### config.mk
export PLATFORM = asap7
export DESIGN_NAME = lsu_mem_port_flat
export DESIGN_NICKNAME = d
export VERILOG_FILES = /design/src/rtl/lsu_mem_port_if.sv /design/src/rtl/lsu_mem_port.sv /design/src/flat_wrapper.sv
export SDC_FILE = /design/constraint.sdc
export NUM_CORES = 1
export LEC_CHECK = 0
export BUFFER_PORTS_ARGS = -buffer_cell BUFx2_ASAP7_75t_R
export CAP_MARGIN = 20
export CORE_MARGIN = 1.5
export CORE_UTILIZATION = 35
export CORNER = BC
export DETAILED_ROUTE_END_ITERATION = 12
export GPL_TIMING_DRIVEN = 0
export PLACE_DENSITY = 0.67
export SLEW_MARGIN = 20
export SYNTH_ARGS = -nofsm -noshare
export SYNTH_HDL_FRONTEND = slang
export SYNTH_SLANG_ARGS = --single-unit
### constraint.sdc
# times in ps, capacitances in fF
create_clock -name clk -period 220 [get_ports clk]
set_input_delay 22 -clock clk [delete_from_list [all_inputs] [get_ports clk]]
set_output_delay 22 -clock clk [all_outputs]
set_load 5 [all_outputs]
### src/rtl/lsu_mem_port_if.sv
// Bus bundle for the load/store unit: CPU-side request/response and
// memory-side request/data. The slave view belongs to lsu_mem_port and the
// master view to whatever drives the CPU and memory sides.
interface lsu_mem_port_if #(
   parameter int ADDR_W = 32
) ();
   logic              req_valid;
   logic              req_we;
   logic [2:0]        req_func3;
   logic [ADDR_W-1:0] req_addr;
   logic [31:0]       req_wdata;
   logic              stall;
   logic              rsp_valid;
   logic [31:0]       rsp_rdata;
   logic              rsp_err;
   logic              mem_req;
   logic [3:0]        mem_be;
   logic [ADDR_W-1:0] mem_addr;
   logic [31:0]       mem_wdata;
   logic              mem_ready;
   logic [31:0]       mem_rdata;

   modport slave (
      input  req_valid, req_we, req_func3, req_addr, req_wdata,
      input  mem_ready, mem_rdata,
      output stall, rsp_valid, rsp_rdata, rsp_err,
      output mem_req, mem_be, mem_addr, mem_wdata
   );

   modport master (
      output req_valid, req_we, req_func3, req_addr, req_wdata,
      output mem_ready, mem_rdata,
      input  stall, rsp_valid, rsp_rdata, rsp_err,
      input  mem_req, mem_be, mem_addr, mem_wdata
   );
endinterface

### src/rtl/lsu_mem_port.sv
// Load/store unit between the single-cycle datapath and a variable-latency
// data memory. Checks the access, issues one memory request, stalls the
// core until the memory answers and returns extended load data.
//
// state  | meaning
// -------+-------------------------------------------------------------
// S_IDLE | waiting for req_valid; decode and check the request
// S_WAIT | mem_req held high with stable addr/be/wdata until mem_ready
// S_DONE | one-cycle rsp_valid (rsp_err from the check); back to idle
module lsu_mem_port #(
   parameter int ADDR_W = 32
) (
   input  logic           clk,
   input  logic           rst,
   lsu_mem_port_if.slave  bus
);
   typedef enum logic [1:0] {S_IDLE, S_WAIT, S_DONE} state_t;

   state_t            state_q, state_d;
   logic [ADDR_W-1:0] addr_q;
   logic [3:0]        be_q;
   logic [31:0]       wdata_q;
   logic [2:0]        func3_q;
   logic [1:0]        lane_q;
   logic              we_q;
   logic              err_q;
   logic [31:0]       rdata_q;

   logic [1:0]        lane;
   logic              illegal;
   logic              misaligned;
   logic              req_bad;
   logic [3:0]        be_calc;
   logic [31:0]       wdata_calc;
   logic [31:0]       rd_shift;
   logic [31:0]       load_ext;

   // Request decode: legality, alignment, byte enables and lane-shifted data.
   always_comb begin
      lane       = bus.req_addr[1:0];
      illegal    = 1'b0;
      misaligned = 1'b0;
      be_calc    = 4'b0000;
      if (bus.req_we) begin
         illegal = (bus.req_func3 > 3'd2);
      end else begin
         illegal = (bus.req_func3 == 3'd3) || (bus.req_func3 == 3'd6) ||
                   (bus.req_func3 == 3'd7);
      end
      case (bus.req_func3[1:0])
         2'd1:    misaligned = lane[0];
         2'd2:    misaligned = (lane != 2'd0);
         default: misaligned = 1'b0;
      endcase
      if (bus.req_we) begin
         case (bus.req_func3[1:0])
            2'd0:    be_calc = 4'b0001 << lane;
            2'd1:    be_calc = 4'b0011 << lane;
            default: be_calc = 4'b1111;
         endcase
      end
      req_bad    = illegal || misaligned;
      wdata_calc = bus.req_wdata << {lane, 3'b000};
   end

   // Load extraction from the captured lane of the returned word.
   always_comb begin
      rd_shift = bus.mem_rdata >> {lane_q, 3'b000};
      case (func3_q)
         3'b000:  load_ext = {{24{rd_shift[7]}}, rd_shift[7:0]};
         3'b001:  load_ext = {{16{rd_shift[15]}}, rd_shift[15:0]};
         3'b100:  load_ext = {24'h0, rd_shift[7:0]};
         3'b101:  load_ext = {16'h0, rd_shift[15:0]};
         default: load_ext = rd_shift;
      endcase
   end

   // State register.
   always_ff @(posedge clk) begin
      if (rst) state_q <= S_IDLE;
      else     state_q <= state_d;
   end

   // Next-state logic.
   always_comb begin
      state_d = state_q;
      case (state_q)
         S_IDLE:  if (bus.req_valid) state_d = req_bad ? S_DONE : S_WAIT;
         S_WAIT:  if (bus.mem_ready) state_d = S_DONE;
         S_DONE:  state_d = S_IDLE;
         default: state_d = S_IDLE;
      endcase
   end

   // Request capture in idle and load-data capture on memory completion.
   always_ff @(posedge clk) begin
      if (rst) begin
         addr_q  <= '0;
         be_q    <= 4'b0000;
         wdata_q <= 32'h0;
         func3_q <= 3'b000;
         lane_q  <= 2'b00;
         we_q    <= 1'b0;
         err_q   <= 1'b0;
         rdata_q <= 32'h0;
      end else if (state_q == S_IDLE && bus.req_valid) begin
         if (req_bad) begin
            err_q   <= 1'b1;
            rdata_q <= 32'h0;
         end else begin
            err_q   <= 1'b0;
            addr_q  <= {bus.req_addr[ADDR_W-1:2], 2'b00};
            be_q    <= be_calc;
            wdata_q <= wdata_calc;
            func3_q <= bus.req_func3;
            lane_q  <= lane;
            we_q    <= bus.req_we;
         end
      end else if (state_q == S_WAIT && bus.mem_ready && !we_q) begin
         rdata_q <= load_ext;
      end
   end

   // Outputs decoded from state and captured registers.
   always_comb begin
      bus.mem_req   = (state_q == S_WAIT);
      bus.mem_be    = be_q;
      bus.mem_addr  = addr_q;
      bus.mem_wdata = wdata_q;
      bus.rsp_valid = (state_q == S_DONE);
      bus.rsp_err   = (state_q == S_DONE) && err_q;
      bus.rsp_rdata = rdata_q;
      bus.stall     = bus.req_valid && (state_q != S_DONE);
   end
endmodule

### src/flat_wrapper.sv
// flat-port wrapper written by rule: the top's interface ports become plain ports
module lsu_mem_port_flat 
#(
   parameter int ADDR_W = 32
)
  (clk, rst, bus_req_valid, bus_req_we, bus_req_func3, bus_req_addr, bus_req_wdata, bus_mem_ready, bus_mem_rdata, bus_stall, bus_rsp_valid, bus_rsp_rdata, bus_rsp_err, bus_mem_req, bus_mem_be, bus_mem_addr, bus_mem_wdata);
  lsu_mem_port_if #(.ADDR_W(ADDR_W)) bus_i ();
  input  logic clk;
  input  logic rst;
  input wire logic [$bits(bus_i.req_valid)-1:0] bus_req_valid;
  input wire logic [$bits(bus_i.req_we)-1:0] bus_req_we;
  input wire logic [$bits(bus_i.req_func3)-1:0] bus_req_func3;
  input wire logic [$bits(bus_i.req_addr)-1:0] bus_req_addr;
  input wire logic [$bits(bus_i.req_wdata)-1:0] bus_req_wdata;
  input wire logic [$bits(bus_i.mem_ready)-1:0] bus_mem_ready;
  input wire logic [$bits(bus_i.mem_rdata)-1:0] bus_mem_rdata;
  output wire logic [$bits(bus_i.stall)-1:0] bus_stall;
  output wire logic [$bits(bus_i.rsp_valid)-1:0] bus_rsp_valid;
  output wire logic [$bits(bus_i.rsp_rdata)-1:0] bus_rsp_rdata;
  output wire logic [$bits(bus_i.rsp_err)-1:0] bus_rsp_err;
  output wire logic [$bits(bus_i.mem_req)-1:0] bus_mem_req;
  output wire logic [$bits(bus_i.mem_be)-1:0] bus_mem_be;
  output wire logic [$bits(bus_i.mem_addr)-1:0] bus_mem_addr;
  output wire logic [$bits(bus_i.mem_wdata)-1:0] bus_mem_wdata;
  assign bus_i.req_valid = bus_req_valid;
  assign bus_i.req_we = bus_req_we;
  assign bus_i.req_func3 = bus_req_func3;
  assign bus_i.req_addr = bus_req_addr;
  assign bus_i.req_wdata = bus_req_wdata;
  assign bus_i.mem_ready = bus_mem_ready;
  assign bus_i.mem_rdata = bus_mem_rdata;
  assign bus_stall = bus_i.stall;
  assign bus_rsp_valid = bus_i.rsp_valid;
  assign bus_rsp_rdata = bus_i.rsp_rdata;
  assign bus_rsp_err = bus_i.rsp_err;
  assign bus_mem_req = bus_i.mem_req;
  assign bus_mem_be = bus_i.mem_be;
  assign bus_mem_addr = bus_i.mem_addr;
  assign bus_mem_wdata = bus_i.mem_wdata;
  lsu_mem_port #(.ADDR_W(ADDR_W)) u_core (.clk(clk), .rst(rst), .bus(bus_i));
endmodule
### asap7_excerpts/config.mk
# Some lines of asap7/config.mk
# The design's config.mk overrides what is set with ?=.
export DONT_USE_CELLS          = *x1p*_ASAP7* *xp*_ASAP7*
export DONT_USE_CELLS          += SDF* ICG*
export PLACE_DENSITY ?= 0.60
export MIN_ROUTING_LAYER       ?= M2
export MIN_CLK_ROUTING_LAYER   ?= M4
export MAX_ROUTING_LAYER       ?= M7
### asap7_excerpts/tech.lef
# Some lines of asap7/lef/asap7_tech_1x_201209.lef
LAYER M2
  TYPE ROUTING ;
  DIRECTION HORIZONTAL ;
  WIDTH 0.018 ;
  PITCH 0.045 0.036 ;
END M2
LAYER M3
  TYPE ROUTING ;
  DIRECTION VERTICAL ;
  PITCH 0.036 ;
  WIDTH 0.018 ;
END M3
LAYER M4
  TYPE ROUTING ;
  DIRECTION HORIZONTAL ;
  PITCH 0.048 ;
  WIDTH 0.024 ;
END M4
LAYER M5
  TYPE ROUTING ;
  DIRECTION VERTICAL ;
  PITCH 0.048 ;
  WIDTH 0.024 ;
END M5
LAYER M6
  TYPE ROUTING ;
  DIRECTION HORIZONTAL ;
  PITCH 0.064 ;
  WIDTH 0.032 ;
END M6
LAYER M7
  TYPE ROUTING ;
  DIRECTION VERTICAL ;
  PITCH 0.064 ;
  WIDTH 0.032 ;
  TYPE ROUTING ;
  DIRECTION VERTICAL ;
END M7
# Some lines of asap7/lef/asap7sc7p5t_28_R_1x_220121a.lef
SITE asap7sc7p5t
  CLASS CORE ;
  SIZE 0.054 BY 0.270 ;
END asap7sc7p5t
### asap7_excerpts/setRC.tcl
# Some lines of asap7/setRC.tcl
# Resistance in kohm and capacitance in fF, per um of wire. Final timing uses extracted values instead.
set_layer_rc -layer M2 -resistance 4.62311E-02 -capacitance 1.84542E-01
set_layer_rc -layer M3 -resistance 3.63251E-02 -capacitance 1.53955E-01
set_layer_rc -layer M4 -resistance 2.03083E-02 -capacitance 1.89434E-01
set_layer_rc -layer M5 -resistance 1.93005E-02 -capacitance 1.71593E-01
set_layer_rc -layer M6 -resistance 1.18619E-02 -capacitance 1.76146E-01
set_layer_rc -layer M7 -resistance 1.25311E-02 -capacitance 1.47030E-01
set_wire_rc -signal -resistance 3.23151E-02 -capacitance 1.73323E-01
set_wire_rc -clock -resistance 5.13971E-02 -capacitance 1.44549E-01
### asap7_excerpts/cells.lib
/* Parts of the Liberty data used for synthesis and timing (excerpt, values as in the source). It
   holds, for a selection of cell families, the type with the most total area after synthesis (run
   1). Some cells of the worst setup path after layout (run 1) are included. Delay tables are given
   for some arcs of that path. The other tables are samples, cut to their first index points. Units
   and nominal conditions, the same in each file, are given once. Other cells, attributes and tables
   are omitted. */
/* asap7/lib/NLDM/asap7sc7p5t_INVBUF_RVT_FF_nldm_220122.lib.gz */
library (asap7sc7p5t_INVBUF_RVT_FF_nldm_211120) {
  delay_model : table_lookup;
  capacitive_load_unit (1,ff);
  leakage_power_unit : "1pW";
  time_unit : "1ps";
  voltage_unit : "1V";
  nom_temperature : 0;
  nom_voltage : 0.77;
  operating_conditions (PVT_0P77V_0C) {
    process : 1;
    temperature : 0;
    voltage : 0.77;
  }
  cell (INVx1_ASAP7_75t_R) {
    area : 0.04374;
    leakage_power () {
      value : 32.6162;
    }
    pin (Y) {
      direction : output;
      function : "!A";
      max_capacitance : 46.08;
    }
    pin (A) {
      direction : input;
      capacitance : 0.683716;
    }
  }
}
/* asap7/lib/NLDM/asap7sc7p5t_OA_RVT_FF_nldm_211120.lib.gz */
library (asap7sc7p5t_OA_RVT_FF_nldm_211120) {
  cell (OA211x2_ASAP7_75t_R) {
    area : 0.11664;
    leakage_power () {
      value : 109.87;
    }
    pin (Y) {
      direction : output;
      function : "(A1 * B * C) + (A2 * B * C)";
      max_capacitance : 92.16;
    }
    pin (A1) {
      direction : input;
      capacitance : 0.541166;
    }
    pin (A2) {
      direction : input;
      capacitance : 0.570419;
    }
    pin (B) {
      direction : input;
      capacitance : 0.437017;
    }
    pin (C) {
      direction : input;
      capacitance : 0.447261;
    }
  }
}
/* asap7/lib/NLDM/asap7sc7p5t_SIMPLE_RVT_FF_nldm_211120.lib.gz */
library (asap7sc7p5t_SIMPLE_RVT_FF_nldm_250407) {
  lu_table_template (delay_template_7x7) {
    variable_1 : input_net_transition;
    variable_2 : total_output_net_capacitance;
  }
  cell (NOR2x1_ASAP7_75t_R) {
    area : 0.08748;
    pin (Y) {
      direction : output;
      function : "(!A * !B)";
      max_capacitance : 46.08;
      timing () {
        related_pin : "B";
        timing_sense : negative_unate;
        timing_type : combinational;
        cell_rise (delay_template_7x7) {
          index_1 ("5, 10, 20, 40, 80, 160, 320");
          index_2 ("0.72, 1.44, 2.88, 5.76, 11.52, 23.04, 46.08");
          values ( \
            "5.97304, 7.93538, 11.7201, 19.1487, 33.8854, 63.3077, 122.093", \
            "7.35075, 9.4301, 13.2457, 20.7021, 35.4657, 64.9064, 123.721", \
            "9.11875, 11.9025, 16.3684, 23.8618, 38.6546, 68.128, 126.977", \
            "11.4874, 15.1058, 20.9371, 30.0901, 45.1159, 74.5354, 133.43", \
            "14.5919, 19.3293, 27.0275, 39.0425, 57.5385, 87.6138, 146.398", \
            "18.7822, 24.9336, 34.8863, 50.7146, 75.1764, 112.421, 172.605", \
            "24.3169, 32.3296, 45.2711, 65.9873, 98.0907, 147.468, 222.148" \
          );
        }
      }
    }
    pin (A) {
      direction : input;
      capacitance : 1.08944;
    }
    pin (B) {
      direction : input;
      capacitance : 1.10419;
    }
  }
}
/* asap7/lib/NLDM/asap7sc7p5t_SEQ_RVT_FF_nldm_220123.lib */
library (asap7sc7p5t_SEQ_RVT_FF_nldm_220123) {
  lu_table_template (delay_template_7x7) {
    variable_1 : input_net_transition;
    variable_2 : total_output_net_capacitance;
  }
  power_lut_template (passive_power_template_7x1) {
    variable_1 : input_transition_time;
  }
  cell (DFFHQNx1_ASAP7_75t_R) {
    area : 0.2916;
    leakage_power () {
      value : 150.698;
    }
    pin (QN) {
      direction : output;
      function : "IQN";
      max_capacitance : 46.08;
      timing () {
        related_pin : "CLK";
        timing_sense : non_unate;
        timing_type : rising_edge;
        cell_rise (delay_template_7x7) {
          index_1 ("5, 10, 20, 40, 80, 160, 320");
          index_2 ("0.72, 1.44, 2.88, 5.76, 11.52, 23.04, 46.08");
          values ( \
            "33.7549, 37.0862, 42.5329, 51.6495, 67.6078, 98.0141, 158.312", \
            "35.3278, 38.6193, 44.0722, 53.2093, 69.1807, 99.5755, 159.863", \
            "37.8917, 41.225, 46.6707, 55.7888, 71.7458, 102.15, 162.447", \
            "41.5975, 44.9369, 50.3807, 59.4977, 75.4545, 105.863, 166.15", \
            "46.4214, 49.7606, 55.2055, 64.3239, 80.2705, 110.691, 170.977", \
            "52.6827, 56.0193, 61.4665, 70.5944, 86.5556, 116.977, 177.287", \
            "60.1412, 63.481, 68.9239, 78.0464, 94.0076, 124.42, 184.711" \
          );
        }
      }
    }
    pin (CLK) {
      direction : input;
      capacitance : 0.52201;
      internal_power () {
        when : "(!D * !QN)";
        fall_power (passive_power_template_7x1) {
          index_1 ("5, 10, 20");
          values ( \
            "0.729938, 0.724046, 0.718802" \
          );
        }
      }
    }
    pin (D) {
      direction : input;
      capacitance : 0.62135;
    }
    ff (IQN,IQNN) {
      clocked_on : "CLK";
      next_state : "!D";
    }
  }
}
### The excerpt's cells in the synthesized netlist (run 1)

Instances and area:

| library cell | number | area of all instances (um2) |
|---|---|---|
| DFFHQNx1 | 107 | 31.201 |
| OA211x2 | 75 | 8.748 |
| INVx1 | 139 | 6.080 |
| NOR2x1 | 12 | 1.050 |
| types not in the excerpt (28) | 328 | 31.974 |
| all cells | 661 | 79.053 |

### Worst setup path after layout (run 1), arc by arc

With extracted wires. A load is pins plus wire; the timer also models wire resistance, so a delay can differ from the table's value at that load.

| launch | value |
|---|---|
| path type | reg-to-reg |
| launch clock arrival | 50.0 ps |

Arcs:

| library cell | arc | edges | wire delay to the input (ps) | input transition (ps) | load capacitance (fF) | cell delay (ps) |
|---|---|---|---|---|---|---|
| DFFHQNx1 | CLK->QN | rise->rise | 0.0 | 23.3 | 5.75 | 56.1 |
| INVx2 | A->Y | rise->fall | 0.7 | 43.0 | 3.03 | 13.1 |
| OR3x1 | A->Y | fall->fall | 0.1 | 16.8 | 4.24 | 31.1 |
| NOR2x1 | B->Y | fall->rise | 0.6 | 27.0 | 2.86 | 17.8 |
| AND4x2 | A->Y | rise->rise | 0.3 | 24.1 | 6.23 | 37.4 |
| BUFx6f | A->Y | rise->rise | 1.5 | 28.0 | 6.61 | 18.6 |
| AO221x2 | C->Y | rise->rise | 1.0 | 11.2 | 0.70 | 16.5 |

| at the end point | value |
|---|---|
| data arrival time | 244.7 ps |
| required time | 263.9 ps |
| slack | 19.3 ps |

==> qor_table.md, run 1 <==
| Group | Item | Reported |
| --- | --- | --- |
| cts | Count of hold buffers inserted by post-cts repair | 42 |
| global route | Number of global-route vias before repair | 6380 |
| cts | CTS Sinks | 107 |
| power and ir drop | Clk network pwr share | 0.284 |
| setup path | CP bufs+invs | 2 |
| yosys | Post-Syn Area | 79.05 sq um |
| floorplan | Area of the die | 325.0 sq um |
| sta | Max-slew headroom at the worst pin | 0.8435 |
| sta | Pin slew with the least headroom to its limit | 50.09 ps |
| floorplan | Die W | 18.03 microns |
| yosys | Yosys warns | 1 |
| yosys | Syn avg cell area | 0.1196 sq um |
| power and ir drop | Pwr Density | 16520 nW/um^2 |
| cts | Root cell of the clock tree | BUFx4_ASAP7_75t_R |
| yosys | Syn Inst Count | 661 |
| route | Router iterations before antenna repair | 5 |
| worst hold path | Worst hold path type | primary input to register |
| yosys | Leading register cell type out of synthesis | DFFHQNx1_ASAP7_75t_R |
| power and ir drop | P_int | 0.001183 W |
| cts | Buffers from clock root to sink, at most | 2 |
| placement | HPWL after detailed placement | 1.792 mm |
| sta | Number of pins with negative max-slew slack in the final report | 0 |
| cts | Number of buffers inserted by post-CTS setup repair | 0 |
| layout | Final Cell Area | 102.6 sq um |
| cts | Number of buffers created by CTS | 9 |
| sta | Minimum period implied by the final worst setup slack | 200.7 ps |
| power and ir drop | Relative contribution of sequential cells to total power | 0.467 |
| route | Routed wirelength normalized by instance count | 2.229 microns |
| sta | RSZ-0062 raised after global routing | false |
| layout | Fin util | 0.4602 |
| power and ir drop | Switching power | 0.0005114 W |
| setup path | Worst r2r src | u_core.state_q[1] |
| power and ir drop | Power consumption | 0.001694 W |
| global route | Aggregate global routing overflow | 0 |
| sta | Share of the cycle needed by the critical path after routing | 0.9125 |
| setup path | Data required time of the critical path | 264 ps |
| floorplan | Effective utilization at floorplan | 0.3546 |
| setup path | Capture instance of the worst register-to-register path | u_core.bus.rsp_rdata[21] |
| run | Max-cap viol count | 0 |
| layout | Share of final-layout standard cells stronger than drive strength 1 | 0.5297 |
| global route | Global-route wire length before repair | 3.393 mm |
| yosys | Synth Register Bits | 107 |
| layout | Signed area change from the synthesized netlist to the final layout | 29.77% |
| outcome | Status | finished, final reports clean |
| power and ir drop | Worst supply voltage drop on vdd | 3.920 mV |
| setup path | Critical path's slowest cell | DFFHQNx1_ASAP7_75t_R |
| yosys | Proportion of netlist area held by the largest area contributor | 0.3947 |
| global route | All-Layer GR Usage | 0.08213 |
| setup path | Critical Path End Type | register |
| cts | CTS tree | built |
| route | Residual antenna-violating net count after detailed routing | 0 |
| cts | PostCTS Resize Cnt | 0 |
| setup path | Largest driver fanout on the critical path | 10 |
| floorplan | # IOs | 208 |
| setup path | Number of cells on the critical path | 6 |
| route | Routed vias | 6965 |
| sta | Final setup fails | 0 |
| cts | Clock-pin slew on the worst setup and hold paths | 24 ps |
| setup path | Worst stage delay on the critical path | 56 ps |
| yosys | Number of distinct library cells after synthesis | 32 |
| layout | Number of inserted diodes | 0 |
| yosys | Sequential-to-total area share from yosys stat | 0.3947 |
| placement | Placed instance area | 97.25 sq um |
| setup path | Setup crit start kind | register |
| placement | Count of buffers inserted at the top-level ports | 205 |
| power and ir drop | Part of the total power dissipated in combinational logic | 0.249 |
| route | Average via count per standard cell | 6.729 |
| yosys | Area contributors post-synth | DFFHQNx1_ASAP7_75t_R 39%, OA211x2_ASAP7_75t_R 11%, INVx1_ASAP7_75t_R 7.7%, AND2x2_ASAP7_75t_R 5.4%, AO21x1_ASAP7_75t_R 5.2% |
| placement | Final weighted congestion in routability-driven placement | 0.5632 |
| setup path | Gate family responsible for the most delay along the worst path | simple AND/OR/NAND/NOR gates |
| sta | Fin Clk Skew | 3.130 ps |
| setup path | Worst Setup Path Type | register to register |
| power and ir drop | Switching Fraction | 0.3018 |
| floorplan | Site Rows | 55 |
| route | Initial drt markers | 155 |
| floorplan | Placeable Area | 222.9 sq um |
| power and ir drop | Leakage | 66.55 nW |
| setup path | Worst Reg-to-Reg Cells | 6 |
| setup path | Destination of the critical timing path | u_core.bus.rsp_rdata[21] |
| setup path | Reg2reg setup slack | 19 ps |
| global route | Maximum number of pins on one net before global-route repair | 19 |
| floorplan | Die Y-Extent | 18.03 microns |
| sta | Sum of negative setup slack | 0 ps |
| setup path | Cells traversed along the worst timing path | INVx2, OR3x1, NOR2x1, AND4x2, BUFx6f, AO221x2 |
| route | Sum of routed wire length over all layers | 2.307 mm |
| route | Drt drc | 0 |
| yosys | Async S/R FF share, synth | 0 |
| cts | Count of H-tree levels built during CTS | 3 |
| sta | Number of hold violations in the final report | 0 |
| setup path | Launching instance or port of the critical path | u_core.state_q[1] |
| yosys | Cell taking the most area after synthesis | DFFHQNx1_ASAP7_75t_R |
| sta | Maximum frequency from static timing analysis | 4.982 GHz |
| layout | Nets | 1024 |
| cts | Clock latency on the worst-skew pair | 50 ps |
| setup path | Arrival time worst endpoint | 245 ps |
[sequential cells by signal (all words and copies together), names as in the netlist]
name,count
u_core.lane_q,2
u_core.bus.rsp_rdata,32
u_core.err_q,1
u_core.func3_q,3
u_core.bus.mem_be,4
u_core.bus.mem_addr,30
u_core.state_q,2
u_core.we_q,1
u_core.bus.mem_wdata,32
[metrics by stage]
stage | std cells | worst slack (ps) | hold slack, ps
5_1_grt | 1035 | 10.55 | 0.2037
6_report | 1035 | 19.26 | 2.092
2_1_floorplan | 662 | 33.68 | 24.62
3_3_place_gp | 977 | 18.38 | 35.49
3_5_place_dp | 977 | 17.52 | 35.60
4_1_cts | 1035 | 20.08 | 1.042
[worst register-to-register path, stage delays in order, from the launching register on]
cell	delay, ps
DFFHQNx1_ASAP7_75t_R	56
INVx2_ASAP7_75t_R	14
OR3x1_ASAP7_75t_R	31
NOR2x1_ASAP7_75t_R	18
AND4x2_ASAP7_75t_R	38
BUFx6f_ASAP7_75t_R	20
AO221x2_ASAP7_75t_R	18
[layout make-up]
type | instances | area, sq um
Clock buffer | 11 | 1.589
Sequential cell | 107 | 31.20
Tie cell | 2 | 0.08748
Clock inverter | 5 | 0.6853
Tap cell | 110 | 3.208
Buffer | 52 | 4.039
Timing Repair Buffer | 247 | 18.01
Fill cell | 1248 | 120.3
Multi-Input combinational cell | 360 | 37.57
Inverter | 141 | 6.197
[cell usage after synthesis, types with 2 or more instances]
cell,count
BUFx2_ASAP7_75t_R,41
AO221x1_ASAP7_75t_R,21
OR2x2_ASAP7_75t_R,31
AOI211x1_ASAP7_75t_R,2
OAI22x1_ASAP7_75t_R,4
OA21x2_ASAP7_75t_R,5
OR3x1_ASAP7_75t_R,4
INVx2_ASAP7_75t_R,2
AO32x1_ASAP7_75t_R,25
AO221x2_ASAP7_75t_R,9
DFFHQNx1_ASAP7_75t_R,107
NAND2x1_ASAP7_75t_R,31
NOR2x1_ASAP7_75t_R,12
AND2x2_ASAP7_75t_R,49
OAI21x1_ASAP7_75t_R,11
OA211x2_ASAP7_75t_R,75
OR4x1_ASAP7_75t_R,2
BUFx3_ASAP7_75t_R,9
AO21x1_ASAP7_75t_R,47
INVx1_ASAP7_75t_R,139
AND4x1_ASAP7_75t_R,2
AND3x1_ASAP7_75t_R,22
AOI21x1_ASAP7_75t_R,2
[kinds of logic (layout without fill, tap and decap cells)]
| kind of cell | after synthesis | count (layout) | share of synthesized area |
|---|---|---|---|
| AND/OR/NAND/NOR | 158 | 158 | 0.1800 |
| flip-flops | 107 | 107 | 0.3947 |
| AO/OA/AOI/OAI | 202 | 202 | 0.2953 |
| other | 1 | 2 | 0.0005533 |
| buffers and inverters | 193 | 456 | 0.1295 |
[metal layers]
layer	part of all wire	GRT usage	wire [microns]	up-vias
M1	-	-	-	2740
M2	0.38	0.1859	882	3614
M3	0.42	0.1475	968	486
M4	0.15	0.04705	342	117
M5	0.049	0.02437	112	4
M6	0	0	0	4
M7	0	0	0	-
[worst min path at each step]
stage	start	cells after the start	slack, ps	endpoint
floorplan	bus_req_wdata[0]	1	25	u_core.bus.mem_wdata[0]
global placement	u_core.bus.mem_be[3]	1	35	u_core.bus.mem_be[3]
detailed placement	u_core.bus.mem_be[1]	1	36	u_core.bus.mem_be[1]
CTS	bus_mem_rdata[25]	3	1	u_core.bus.rsp_rdata[25]
global route	bus_mem_rdata[25]	3	0.2	u_core.bus.rsp_rdata[25]
finish	bus_mem_ready	4	2	u_core.state_q[0]
[placed cells by master, fill, tap and decap left out, drive strengths merged]
cell     netlist  final
BUF           52    310
INV          141    145
DFFHQN       107    107
OA211         75     75
AND2          50     50
AO21          48     48
NAND2         31     31
OR2           31     31
AO221         30     30
AO32          25     25
AND3          23     23
NOR2          12     12
OAI21         11     11
OA21           5      5
OR3            4      4
OAI22          4      4
AND4           3      3
OR4            2      2
AOI21          2      2
AOI211         2      2
TIELO          1      2
NAND3          1      1
NOR3           1      1
CKINVDC        0      1
[power groups by stage]
stage / sequential [W] / clock (W) / combinational (W)
2_1_floorplan: 0.000820 / 0 / 0.000286
3_3_place_gp: 0.000821 / 0 / 0.000404
3_5_place_dp: 0.000821 / 0 / 0.000405
4_1_cts: 0.000791 / 0.000487 / 0.000423
5_1_grt: 0.000793 / 0.000506 / 0.000440
6_report: 0.000791 / 0.000482 / 0.000421
(Power assumes the default switching activity.)
==> run 2: changes to the inputs <==
Settings changed: ABC_AREA set to 1, PLACE_DENSITY 0.67 to 0.65.
==> qor_table.md, run 2 <==
| Group | Item | Reported |
| --- | --- | --- |
| layout | Number of inserted diodes | 0 |
| global route | Aggregate global routing overflow | 0 |
| power and ir drop | Clk network pwr share | 0.277 |
| global route | Maximum number of pins on one net before global-route repair | 22 |
| sta | Final setup fails | 0 |
| layout | Nets | 1230 |
| setup path | Arrival time worst endpoint | 250 ps |
| yosys | Yosys warns | 1 |
| route | Residual antenna-violating net count after detailed routing | 0 |
| cts | Clock-pin slew on the worst setup and hold paths | 29 ps |
| layout | Most common library cell in the layout ignoring fill and taps | BUFx2_ASAP7_75t_R |
| setup path | Worst stage delay on the critical path | 41 ps |
| power and ir drop | Relative contribution of sequential cells to total power | 0.426 |
| power and ir drop | Part of the total power dissipated in combinational logic | 0.296 |
| global route | Number of global-route vias before repair | 7539 |
| route | Initial drt markers | 123 |
| setup path | Critical path's slowest cell | DFFHQNx1_ASAP7_75t_R |
| outcome | Status | finished, final reports clean |
| setup path | Data required time of the critical path | 260 ps |
| floorplan | Placeable Area | 267.7 sq um |
| sta | Number of hold violations in the final report | 0 |
| power and ir drop | P_int | 0.001189 W |
| global route | Global-route wire length before repair | 4.027 mm |
| route | Drt drc | 0 |
| setup path | Gate family responsible for the most delay along the worst path | compound AO/OA/AOI/OAI gates |
| route | Router iterations before antenna repair | 6 |
| route | Sum of routed wire length over all layers | 2.614 mm |
| route | Routed vias | 7780 |
| cts | CTS Sinks | 107 |
| yosys | Synth Register Bits | 107 |
| floorplan | Die W | 19.57 microns |
| sta | Minimum period implied by the final worst setup slack | 210.1 ps |
| setup path | Largest driver fanout on the critical path | 10 |
| sta | Pin slew with the least headroom to its limit | 87.66 ps |
| route | Routed wirelength normalized by instance count | 2.090 microns |
| cts | CTS tree | built |
| power and ir drop | Switching power | 0.0006572 W |
| layout | Signed area change from the synthesized netlist to the final layout | 29.43% |
| setup path | CP bufs+invs | 3 |
| sta | Fin Clk Skew | 4.418 ps |
| yosys | Proportion of netlist area held by the largest area contributor | 0.3247 |
| layout | Filler Cell Count | 1434 |
| sta | Maximum frequency from static timing analysis | 4.760 GHz |
| setup path | Worst Setup Path Type | register to register |
| layout | FF+latch area | 31.23 sq um |
| sta | Max-slew headroom at the worst pin | 0.7261 |
| yosys | Cell taking the most area after synthesis | DFFHQNx1_ASAP7_75t_R |
| cts | Buffers from clock root to sink, at most | 2 |
| yosys | Post-Syn Area | 96.10 sq um |
| sta | Share of the cycle needed by the critical path after routing | 0.9549 |
| run | Max-cap viol count | 0 |
| cts | Count of H-tree levels built during CTS | 3 |
| floorplan | Site Rows | 60 |
| placement | HPWL after detailed placement | 2.061 mm |
| yosys | Async S/R FF share, synth | 0 |
| sta | RSZ-0062 raised after global routing | false |
| cts | Clock latency on the worst-skew pair | 53 ps |
| power and ir drop | Switching Fraction | 0.3560 |
| worst hold path | Worst hold path type | primary input to register |
| placement | Placement-stage worst setup slack | -0.6399 ps |
| yosys | Area contributors post-synth | DFFHQNx1_ASAP7_75t_R 32%, OAI21x1_ASAP7_75t_R 10%, AOI21x1_ASAP7_75t_R 10%, NOR2x1_ASAP7_75t_R 9.6%, NAND2x1_ASAP7_75t_R 8.4% |
| layout | Final Cell Area | 124.4 sq um |
| yosys | Sequential-to-total area share from yosys stat | 0.3247 |
| yosys | Leading register cell type out of synthesis | DFFHQNx1_ASAP7_75t_R |
| floorplan | # IOs | 208 |
| placement | Placed instance area | 114.4 sq um |
| layout | Commonest non-fill, non-tap cells in the layout | 342 x BUFx2_ASAP7_75t_R, 112 x INVx1_ASAP7_75t_R, 105 x NOR2x1_ASAP7_75t_R, 105 x DFFHQNx1_ASAP7_75t_R, 92 x NAND2x1_ASAP7_75t_R |
| setup path | Cells traversed along the worst timing path | BUFx6f, INVx8, NAND2x2, AOI21x1, OAI21x1, NAND2x2, BUFx6f, OAI21x1, AOI21x1 |
| floorplan | Effective utilization at floorplan | 0.3590 |
| power and ir drop | Leakage | 76.43 nW |
| setup path | Setup crit start kind | register |
| yosys | Syn avg cell area | 0.1172 sq um |
| layout | Share of final-layout standard cells stronger than drive strength 1 | 0.3864 |
| layout | Fin util | 0.4647 |
| yosys | Number of distinct library cells after synthesis | 24 |
| yosys | Leading cell types by count after synthesis | 112 x INVx1_ASAP7_75t_R, 107 x DFFHQNx1_ASAP7_75t_R, 105 x NOR2x1_ASAP7_75t_R |
| sta | Number of pins with negative max-slew slack in the final report | 0 |
| floorplan | Die Y-Extent | 19.57 microns |
| sta | Final WS setup | 9.920 ps |
| cts | Root cell of the clock tree | BUFx4_ASAP7_75t_R |
| power and ir drop | Pwr Density | 14840 nW/um^2 |
| placement | Count of buffers inserted at the top-level ports | 203 |
| global route | All-Layer GR Usage | 0.08200 |
| floorplan | Area of the die | 382.9 sq um |
| yosys | Top-count cell post-synth | INVx1_ASAP7_75t_R |
| yosys | Syn Inst Count | 820 |
| setup path | Critical Path End Type | register |
| layout | Footprint of the multi-input gates | 54.98 sq um |
| cts | Number of buffers created by CTS | 9 |
| power and ir drop | Worst supply voltage drop on vdd | 4.539 mV |
| placement | Final weighted congestion in routability-driven placement | 0.5639 |
| route | Average via count per standard cell | 6.219 |
run 2: cell count changes in the layout (fill, tap and decap cells not counted), moves of 30 or more:
cell                 previous run  this run
NOR2x1_ASAP7_75t_R             12       105
AOI21x1_ASAP7_75t_R             2        85
OAI21x1_ASAP7_75t_R            11        86
OA211x2_ASAP7_75t_R            75         2
NAND2x1_ASAP7_75t_R            31        92
BUFx2_ASAP7_75t_R             288       342
NAND3x1_ASAP7_75t_R             1        32
OR2x2_ASAP7_75t_R              31         1
run 2: routing by layer:
metal | share of wire | wire length (microns) | global-route usage | up-vias
M7 | 0 | 0 | 0 | -
M6 | 0 | 0 | 0 | 0
M5 | 0.034 | 90 | 0.01876 | 0
M4 | 0.13 | 344 | 0.04624 | 90
M3 | 0.44 | 1144 | 0.1533 | 430
M2 | 0.40 | 1033 | 0.1847 | 4061
M1 | - | - | - | 3199
run 2: through the flow:
step | hold WS [ps] | power (W) | setup TNS [ps] | cells
global placement | 34.91 | 0.001324 | 0 | 1144
finish | 2.226 | 0.001846 | 0 | 1251
CTS | 0.7282 | 0.001857 | 0 | 1250
detailed placement | 35.15 | 0.001325 | -1.008 | 1144
floorplan | 25.28 | 0.001197 | 0 | 821
global route | 0.5741 | 0.001904 | 0 | 1251
run 2: worst reg2reg max path, stage by stage (launching register included):
cell and delay [ps]:
DFFHQNx1_ASAP7_75t_R 41, BUFx6f_ASAP7_75t_R 20, INVx8_ASAP7_75t_R 10, NAND2x2_ASAP7_75t_R 8, AOI21x1_ASAP7_75t_R 14, OAI21x1_ASAP7_75t_R 36
NAND2x2_ASAP7_75t_R 26, BUFx6f_ASAP7_75t_R 21, OAI21x1_ASAP7_75t_R 11, AOI21x1_ASAP7_75t_R 10
run 2: power groups by stage:
stage / clock network (W) / logic, W / registers (W)
after floorplan: 0 / 0.000382 / 0.000815
after global placement: 0 / 0.000507 / 0.000816
after detailed placement: 0 / 0.000509 / 0.000816
after CTS: 0.000522 / 0.000548 / 0.000787
after global routing: 0.000544 / 0.000572 / 0.000789
final: 0.000512 / 0.000547 / 0.000787
run 2: kinds of logic (layout without fill, tap and decap cells):
group | after synthesis | after routing | synth area share
DFF | 107 | 107 | 0.3247
AOI/OAI and AO/OA | 240 | 240 | 0.2739
other | 1 | 2 | 0.0004552
buffers and inverters | 176 | 486 | 0.1027
and+or+nand+nor | 296 | 296 | 0.2983
run 2: timing repair:
item                                    in CTS  in global routing
endpoints found under the hold margin       59                  1
gates resized for setup                      0                  4
hold buffers                                89                  1
endpoints found under the setup margin      10                 25
gates cloned                                 0                  0
pin swaps                                    1                  0
setup buffers                                1                  0
run 2: layout make-up:
type | instances | area share
Clock buffer | 10 | 0.01090
Sequential cell | 107 | 0.2511
Timing Repair Buffer | 294 | 0.1729
Tap cell | 120 | 0.02813
Clock inverter | 6 | 0.01465
Buffer | 59 | 0.03716
Inverter | 117 | 0.04243
Tie cell | 2 | 0.0007033
Multi-Input combinational cell | 536 | 0.4420
run 2: final timing paths:
check,startpoint,slack (ps),cells past startpoint,to
setup / recovery,u_core.lane_q[0],10,9,u_core.bus.rsp_rdata[27]
hold / removal,bus_req_we,2,4,u_core.we_q
setup reg to reg,u_core.lane_q[0],10,9,u_core.bus.rsp_rdata[27]
hold reg to reg,u_core.bus.mem_wdata[0],36,1,u_core.bus.mem_wdata[0]
==> run 3: changes to the inputs <==
Settings changed: CORE_UTILIZATION 35 to 30, PLACE_DENSITY 0.65 to 0.59.
Clock period 220 ps to 200 ps, I/O delays scaled along.
==> qor_table.md, run 3 (synthesis gave the netlist of run 2 again) <==
| Group | Item | Reported |
| --- | --- | --- |
| setup path | Critical path's slowest cell | DFFHQNx2_ASAP7_75t_R |
| sta | Number of hold violations in the final report | 0 |
| floorplan | Placeable Area | 313.7 sq um |
| cts | Root cell of the clock tree | BUFx4_ASAP7_75t_R |
| cts | Count of H-tree levels built during CTS | 3 |
| global route | Number of global-route vias before repair | 7445 |
| placement | Count of buffers inserted at the top-level ports | 203 |
| floorplan | Die W | 20.90 microns |
| route | Sum of routed wire length over all layers | 2.708 mm |
| global route | Global routing usage on M2 | 0.1680 |
| power and ir drop | Leakage | 78.10 nW |
| setup path | Cells traversed along the worst timing path | BUFx3, INVx1, OA21x2, BUFx2 |
| cts | CTS tree | built |
| floorplan | Area of the die | 436.7 sq um |
| power and ir drop | Power consumption | 0.002021 W |
| setup path | Largest driver fanout on the critical path | 5 |
| global route | Maximum number of pins on one net before global-route repair | 24 |
| global route | Global-route wire length before repair | 4.105 mm |
| setup path | Gate family responsible for the most delay along the worst path | buffers and inverters |
| setup path | Critical Path End Type | output port |
| setup path | Data required time of the critical path | 180 ps |
| placement | HPWL after detailed placement | 2.159 mm |
| layout | Filler Cell Count | 1598 |
| cts | Clock-pin slew on the worst setup and hold paths | 34 ps |
| setup path | Arrival time worst endpoint | 174 ps |
| cts | Buffers from clock root to sink, at most | 2 |
| layout | Footprint of the multi-input gates | 54.98 sq um |
| setup path | Worst stage delay on the critical path | 48 ps |
| sta | Final setup fails | 0 |
| floorplan | # IOs | 208 |
| layout | Share of final-layout standard cells stronger than drive strength 1 | 0.3983 |
| cts | CTS Sinks | 107 |
| route | Router iterations before antenna repair | 3 |
| sta | Minimum period implied by the final worst setup slack | 194.4 ps |
| placement | Placement-stage worst setup slack | -21.55 ps |
| layout | FF+latch area | 31.22 sq um |
| setup path | Reg2reg setup slack | 7 ps |
| cts | Clock latency on the worst-skew pair | 53 ps |
| power and ir drop | Pwr Density | 15910 nW/um^2 |
| floorplan | Site Rows | 65 |
| floorplan | Die Y-Extent | 20.90 microns |
| global route | Aggregate global routing overflow | 0 |
| sta | Max-slew headroom at the worst pin | 0.8217 |
| outcome | Status | finished, final reports clean |
| sta | Number of pins with negative max-slew slack in the final report | 0 |
| global route | Global-route layer with the greatest usage | M2 |
| global route | All-Layer GR Usage | 0.07464 |
| route | Routed vias | 7895 |
| layout | Nets | 1254 |
| layout | Commonest non-fill, non-tap cells in the layout | 356 x BUFx2_ASAP7_75t_R, 112 x INVx1_ASAP7_75t_R, 106 x DFFHQNx1_ASAP7_75t_R |
| route | Initial drt markers | 119 |
| layout | Number of inserted diodes | 0 |
| worst hold path | Worst hold path type | primary input to register |
| route | Drt drc | 0 |
| route | Residual antenna-violating net count after detailed routing | 0 |
| global route | GRT M3 Usage | 0.1405 |
| global route | Global routing usage on M4 | 0.04010 |
| layout | Most common library cell in the layout ignoring fill and taps | BUFx2_ASAP7_75t_R |
| sta | Fin Clk Skew | 4.911 ps |
| sta | Hold Worst Slack | 0.9276 ps |
| route | Routed wirelength normalized by instance count | 2.107 microns |
| setup path | Worst Setup Path Type | register to output port |
| layout | Signed area change from the synthesized netlist to the final layout | 32.18% |
| sta | Final WS setup | 5.640 ps |
| setup path | Setup crit start kind | register |
| placement | Final weighted congestion in routability-driven placement | 0.5801 |
| cts | Number of buffers created by CTS | 9 |
| sta | Share of the cycle needed by the critical path after routing | 0.9718 |
| sta | Maximum frequency from static timing analysis | 5.145 GHz |
| sta | Pin slew with the least headroom to its limit | 57.06 ps |
| route | Average via count per standard cell | 6.144 |
| setup path | CP bufs+invs | 3 |
| run | Max-cap viol count | 0 |
| power and ir drop | Worst supply voltage drop on vdd | 4.117 mV |
| floorplan | Effective utilization at floorplan | 0.3063 |
-- run 3: final cells by class --
| class | count | share of cell area |
|---|---|---|
| well taps | 130 | 0.02984 |
| inverters | 117 | 0.04167 |
| clock buffers | 9 | 0.007231 |
| flip-flops and latches | 107 | 0.2458 |
| clock inverters | 7 | 0.01974 |
| tie cells | 2 | 0.0006887 |
| repair buffers | 318 | 0.1835 |
| plain buffers | 59 | 0.03868 |
| multi-input cells | 536 | 0.4329 |
-- run 3: worst reg2reg max path, delay by kind of cell (launching register included) --
family	cells	stage delay, ps
and+or+nand+nor	1	26
DFF	1	48
buffers and inverters	4	80
AOI/OAI and AO/OA	2	27
-- run 3: final timing paths --
| path | cells after the start | from | end |
|---|---|---|---|
| worst max-delay path | 4 | u_core.state_q[0] | bus_stall |
| worst min-delay path | 3 | rst | u_core.bus.mem_wdata[12] |
| worst max register to register | 7 | u_core.state_q[0] | u_core.bus.rsp_rdata[2] |
| worst min register to register | 1 | u_core.bus.mem_wdata[3] | u_core.bus.mem_wdata[3] |
-- run 3: report_power, final --
group          total [W]  switching (W)  internal (W)
clock           0.000537       0.000372      0.000165
sequential      0.000865      0.0000116      0.000854
combinational   0.000618       0.000369      0.000249
total            0.00202       0.000753       0.00127
-- run 3: through the flow --
stage | TNS (ps) | cells | instance area [sq um] | util
after floorplan | 0 | 821 | 96.14 | -
after global placement | -998.6 | 1154 | 114.7 | 0.3657
after detailed placement | -1005 | 1154 | 114.7 | 0.3657
after CTS | -93.31 | 1281 | 126.4 | 0.4031
after global routing | -0.3783 | 1285 | 127.0 | 0.4049
final | 0 | 1285 | 127.0 | 0.4049
-- run 3: per-layer routing --
layer | part of all wire | wire length, microns
M5 | 0.040 | 107
M4 | 0.12 | 327
M3 | 0.44 | 1195
M2 | 0.40 | 1078
M7 | 0 | 0
M6 | 0 | 0
-- run 3: repair_timing --
item / 4_1_cts / 5_1_grt
resized for setup: 6 / 11
endpoints found under the hold margin: 64 / 2
hold buffers: 108 / 2
pin swaps: 2 / 0
cloned: 0 / 0
setup buffers: 3 / 2
setup endpoints to repair: 80 / 72
